### src/rtl/carry_accum.sv
// Registered add/sub accumulator with carry-out and sticky signed overflow.
// Define XIL_CARRY_ACCUM_SAT_EN to make Q saturate instead of wrapping.
module carry_accum #(
  parameter int WIDTH = 8,
  parameter logic [WIDTH-1:0] INIT = {WIDTH{1'b0}}
) (
  input  logic             C,
  input  logic             R,
  input  logic             CE,
  input  logic             LOAD,
  input  logic [WIDTH-1:0] D,
  input  logic [WIDTH-1:0] B,
  input  logic             ADDSUB,
  input  logic             CI,
  output logic [WIDTH-1:0] Q,
  output logic             CO,
  output logic             OVF,
  output logic             TC
);

  logic [WIDTH-1:0] acc = INIT;
  logic             co_r = 1'b0;
  logic             ovf_r = 1'b0;

  logic [WIDTH-1:0] opb;
  logic [WIDTH:0]   sum;
  logic [WIDTH-1:0] nxt;
  logic             ovf_now;

  // Subtract reuses the adder with the operand inverted.
  always_comb begin
    opb = ADDSUB ? B : ~B;
    sum = {1'b0, acc} + {1'b0, opb}
        + {{WIDTH{1'b0}}, CI};
    ovf_now = (acc[WIDTH-1] == opb[WIDTH-1])
            && (sum[WIDTH-1] != acc[WIDTH-1]);
    nxt = sum[WIDTH-1:0];
`ifdef XIL_CARRY_ACCUM_SAT_EN
    if (ADDSUB && sum[WIDTH])
      nxt = {WIDTH{1'b1}};
    else if (!ADDSUB && !sum[WIDTH])
      nxt = {WIDTH{1'b0}};
`else
    nxt = sum[WIDTH-1:0];
`endif
  end

  always_ff @(posedge C) begin
    if (R) begin
      acc   <= INIT;
      co_r  <= 1'b0;
      ovf_r <= 1'b0;
    end else if (LOAD) begin
      acc   <= D;
      co_r  <= 1'b0;
      ovf_r <= 1'b0;
    end else if (CE) begin
      acc   <= nxt;
      co_r  <= sum[WIDTH];
      ovf_r <= ovf_r | ovf_now;
    end
  end

  assign Q   = acc;
  assign CO  = co_r;
  assign OVF = ovf_r;
  assign TC  = ADDSUB ? (&acc) : ~(|acc);

endmodule

### config.mk
export PLATFORM = ihp-sg13g2
export DESIGN_NAME = carry_accum
export DESIGN_NICKNAME = d
export VERILOG_FILES = /design/src/rtl/carry_accum.sv
export SDC_FILE = /design/constraint.sdc
export NUM_CORES = 1
export LEC_CHECK = 0
export BUFFER_PORTS_ARGS = -buffer_cell sg13g2_buf_2
export CAP_MARGIN = 20
export CORE_MARGIN = 22
export CORE_UTILIZATION = 55
export DETAILED_ROUTE_END_ITERATION = 10
export PLACE_DENSITY = 0.78
export SYNTH_ARGS = -nofsm -noshare
export SYNTH_HDL_FRONTEND = slang
export SYNTH_SLANG_ARGS = --single-unit
### constraint.sdc
create_clock -name C -period 2.1 [get_ports C]
set_input_delay 0.21 -clock C [delete_from_list [all_inputs] [get_ports C]]
set_output_delay 0.21 -clock C [all_outputs]
set_load 0.01 [all_outputs]
==> flow_summary.ini, run 1 <==
[sta]
drv_fanout = 0
setup_violations = 0
finalCriticalPeriod_ns = 1.69
finalSetupTns_ns = 0
hold_slack_ns = 0.205
rsz0062_at_grt = false
slew_viol_final = 0
fmax_mhz = 593
finalClockSkew_ns = 0.00309
slew-limit-headroom = 0.887
fin_crit_sh = 0.802
worst_slew_pin_slew_ns = 0.283
finalHoldViolCount = 0

[logic_synthesis]
syn_area_per_cell_sq_um = 11.8
synth_top_area_frac = 0.184
syn_inst = 226
synth_cell_type_count = 29
synth.area.top_cells = dfrbpq_1, o21ai_1, buf_8
ys_warn_count = 1
ys_seq_area_frac = 0.184
yosys.area.top_type = dfrbpq_1
synth-main-ff-cell = dfrbpq_1
ys_ff_latch = 10
synthTopCellsByCount = nand2_1, o21ai_1, nor2_1
syn_area_sq_um = 2670
synthMostInstantiatedCell = nand2_1

[global_route]
grt_max_degree = 9
antenna_found_initial = 0
gr-total-overflow = 0
grt_pass1_wl_um = 8880
grt_pass1_vias = 1558
grt_util_all_layers = 0.0603

[pwr]
p_total_mw = 0.600
p_leak_nw = 116
peakVddDrop_uv = 2150
p_per_area_nw_per_um2 = 207

[floorplanning]
core_sq_um = 4700
num_rows = 18
boundaryPins = 33
die_y_um = 114
die-area_sq_um = 12900
taps = 0
die_w_um = 114
initial_utilization = 0.568

[clock_tree]
clk_pin_slew_worst_paths_ns = 0.07
cts_setup_buffers = 0
hold_buffers = 0
ctsResizeCount = 0
cts_tree = done
clkLatencyLatePin_ns = 0.17
clock-sinks = 10
clockBufferDepth = 2
cts_max_level = 1
cts-root-buf = buf_2
numCtsBuffers = 3

[routing]
drc = 0
ant_nets = 0
vias = 1567
avgViaCountPerCell = 5.80
post_drt_wl_per_cell_um = 19.8
wirelength_um = 5340
dr.pass1.iters = 4
drt_iter0_drc = 63

[finish]
fill_cells = 308
area_growth_pct = 8.84
final_cells = 270
antenna_cells = 0
utilization = 0.618
drive_gt1_frac = 0.141
fin_nets = 294

[setup_path]
cp.arrival_ns = 1.74
timing.rr.start = Q[3]
critPathRequiredTime_ns = 2.16
endpoint_kind = flip-flop
crit_fanout = 8
criticalPathCategory = primary input to flip-flop
reg2reg_to = Q[7]
startpoint_type = primary input
r2r_setup_slack_ns = 0.49
reg2reg_depth = 10

[worst_hold_path]
holdPathStages = 2
min-delay-start = R
min_delay_worst_endpoint = Q[2]
hold_class = primary input to flip-flop

[flow_run]
cap_viol_max_count = 0

[place]
placed_cells = 267
io_buffer_count = 32
dp.final_hpwl_um = 4360
gp_congestion = 0.491

[status]
outcome = complete, no violations
## worst max-delay path: stages
cell,delay [ns]
buf_2,0.09
buf_1,0.17
buf_1,0.21
buf_1,0.22
xnor2_1,0.24
o21ai_1,0.09
nand2_1,0.05
o21ai_1,0.11
nor4_1,0.15
mux2_1,0.13
nand2b_1,0.06
## cell type report
cell class	count	area, sq um	share of cell area
Sequential cell	10	490	0.169
Multi-Input combinational cell	189	1860	0.640
Inverter	12	65.3	0.0225
Tie cell	10	72.6	0.0250
Timing Repair Buffer	46	392	0.135
Clock buffer	3	27.2	0.00937
## how the worst max path moves through the flow
| stage | to | startpoint |
|---|---|---|
| finish | OVF | ADDSUB |
| global route | OVF | ADDSUB |
| CTS | OVF | ADDSUB |
| detailed placement | OVF | ADDSUB |
| global placement | OVF | ADDSUB |
| floorplan | CO | CI |
## placed cells by master, fill, tap and decap left out, types with 2 or more instances in the layout
cell | netlist | final
buf_1 | 5 | 14
xor2_1 | 10 | 10
mux2_1 | 2 | 2
tiehi | 1 | 10
a22oi_1 | 7 | 7
nor2_1 | 23 | 23
buf_2 | 0 | 35
nand2_1 | 28 | 28
nor4_1 | 4 | 4
nand4_1 | 2 | 2
nand2b_1 | 8 | 8
o21ai_1 | 24 | 24
nor2b_1 | 7 | 7
nor3_1 | 10 | 10
nand3_1 | 10 | 10
a21oi_1 | 16 | 16
and2_1 | 3 | 3
dfrbpq_1 | 10 | 10
or2_1 | 5 | 5
a221oi_1 | 8 | 8
xnor2_1 | 10 | 10
a21o_1 | 4 | 4
inv_1 | 12 | 12
and3_1 | 3 | 3
## metrics by stage
stage | setup WS, ns | area [sq um]
final | 0.415 | 2900
after floorplan | 0.590 | 2730
after global placement | 0.274 | 2880
after global routing | 0.283 | 2900
after CTS | 0.417 | 2900
after detailed placement | 0.236 | 2880
## flip-flops by register name, indices dropped and copies added (netlist names)
name  cells
OVF       1
Q         8
CO        1
## layer usage
metal / up-vias / wire (um) / global-route usage
Metal3: 28 / 2340 / 0.0909
Metal2: 673 / 2910 / 0.159
Metal4: 0 / 90 / 0
Metal5: - / 0 / 0
Metal1: 866 / - / -
## power breakdown
part           internal, mW  switching (mW)
sequential            0.276         0.00996
clock                0.0286          0.0457
combinational         0.103           0.136
total                 0.408           0.192
## kinds of logic after synthesis
logic type             share of synthesized area
XOR/XNOR                                   0.109
flip-flops                                 0.184
buffers and inverters                      0.118
AND/OR/NAND/NOR                            0.341
AO/OA/AOI/OAI                              0.232
other                                    0.00272
multiplexers                              0.0136
(Power assumes the default switching activity.)
==> inputs of run 2 (changes only) <==
- CORE_ASPECT_RATIO: not set -> 0.75
- CORE_UTILIZATION: 55 -> 52
- clock period: 2.1 -> 1.4 ns (I/O delays scaled with it)
==> flow_summary.ini, run 2 (same netlist as run 1, synthesis figures left out) <==
[floorplanning]
taps = 0
num_rows = 16
boundaryPins = 33
die-area_sq_um = 13400
die_w_um = 127
initial_utilization = 0.535
die_y_um = 106
core_sq_um = 4990

[sta]
finalCriticalPeriod_ns = 1.51
setup_ws_ns = -0.113
drv_fanout = 0
finalHoldViolCount = 0
worst_slew_pin_slew_ns = 0.255
setup_violations = 6
fin_crit_sh = 1.08
fmax_mhz = 661
rsz0062_at_grt = true
finalClockSkew_ns = 0.00415
slew-limit-headroom = 0.898
slew_viol_final = 0

[setup_path]
path_buf_inv = 3
path_delay_family = compound AO/OA/AOI/OAI gates
endpoint_kind = flip-flop
criticalPathCategory = flip-flop to flip-flop
path_cells = a221oi_1 -> a21o_2 -> buf_2 -> nand3_1 -> buf_1 -> a221oi_1 -> buf_2 -> nor2_2 -> o21ai_1 -> a21oi_1
cp.arrival_ns = 1.56
crit_fanout = 4
reg2reg_depth = 10
path_depth = 10
slowest_delay_ns = 0.20
critPathRequiredTime_ns = 1.45
startpoint_type = flip-flop
cp_slowest_cell = dfrbpq_2

[global_route]
grt_util_all_layers = 0.0667
grt_pass1_wl_um = 10400
use_metal2 = 0.166
grt_max_degree = 9
grtUsagemetal4 = 0.000725
busiest_layer = Metal2
gr-total-overflow = 0
metal3_usage = 0.108
antenna_found_initial = 0
grt_pass1_vias = 1770

[clock_tree]
clock-sinks = 10
cts_tree = done
cts_max_level = 1
clockBufferDepth = 2
clkLatencyLatePin_ns = 0.17
numCtsBuffers = 3
cts-root-buf = buf_4
clk_pin_slew_worst_paths_ns = 0.04

[worst_hold_path]
hold_class = primary input to flip-flop
holdPathStages = 2

[routing]
wirelength_um = 6460
post_drt_wl_per_cell_um = 20.1
drt_iter0_drc = 82
avgViaCountPerCell = 5.57
ant_nets = 0
vias = 1794
dr.pass1.iters = 4
drc = 0

[pwr]
peakVddDrop_uv = 4810
p_total_mw = 1.01
p_per_area_nw_per_um2 = 304
p_leak_nw = 116

[finish]
drive_gt1_frac = 0.165
fin_nets = 346
largest_reg_flops = 8
utilization = 0.668
layout_commonest_cell = buf_1
area_growth_pct = 25.0
antenna_cells = 0
layout_common_cells = buf_1, buf_2, nand2_1

[flow_run]
cap_viol_max_count = 0

[status]
failed_checks = setup timing
outcome = complete, but fails checks

[place]
gp_congestion = 0.511
dp.final_hpwl_um = 5250
io_buffer_count = 32
## run 2: worst register-to-register path, stage by stage, from the launching register on
cell	delay, ns
dfrbpq_2	0.20
a221oi_1	0.20
a21o_2	0.15
buf_2	0.08
nand3_1	0.14
buf_1	0.11
a221oi_1	0.16
buf_2	0.13
nor2_2	0.04
o21ai_1	0.10
a21oi_1	0.08
## run 2: area by class of cell
cell class	count	area (sq um)
multi-input combinational	189	1880
fill	293	1660
timing repair buffer	98	784
sequential	10	494
tie	10	72.6
inverter	12	65.3
clock buffer	3	43.5
## run 2: timing repair
item / in CTS / in global routing
endpoints found under the setup margin: 6 / 8
setup buffers: 6 / 4
gates resized for setup: 2 / 8
hold buffers: 0 / 0
pin swaps: 6 / 13
## run 2: power breakdown
part,internal (mW),switching (mW)
combinational,0.200,0.228
sequential,0.419,0.0239
clock,0.0787,0.0650
## run 2: worst paths after layout
path              startpoint  endpoint  slack (ns)
setup / recovery        Q[1]        CO       -0.11
hold / removal             R      Q[2]        0.16
setup reg to reg        Q[1]        CO       -0.11
hold reg to reg          OVF       OVF        0.35
## run 2: per-layer routing
layer,up-vias,wire (um)
Metal1,970,-
Metal2,798,3290
Metal3,26,3040
Metal4,0,123
Metal5,-,0
## run 2: stage by stage
| stage | setup WS [ns] | hold WS (ns) | instance area [sq um] | cells | TNS [ns] |
|---|---|---|---|---|---|
| 6_report | -0.113 | 0.158 | 3340 | 322 | -0.436 |
| 5_1_grt | -0.232 | 0.163 | 3340 | 322 | -1.16 |
| 4_1_cts | -0.0578 | 0.154 | 3290 | 318 | -0.167 |
| 3_5_place_dp | -0.223 | 0.333 | 3190 | 309 | -1.12 |
| 3_3_place_gp | -0.185 | 0.331 | 3190 | 309 | -0.835 |
| 2_1_floorplan | -0.00195 | 0.196 | 2740 | 235 | -0.00195 |
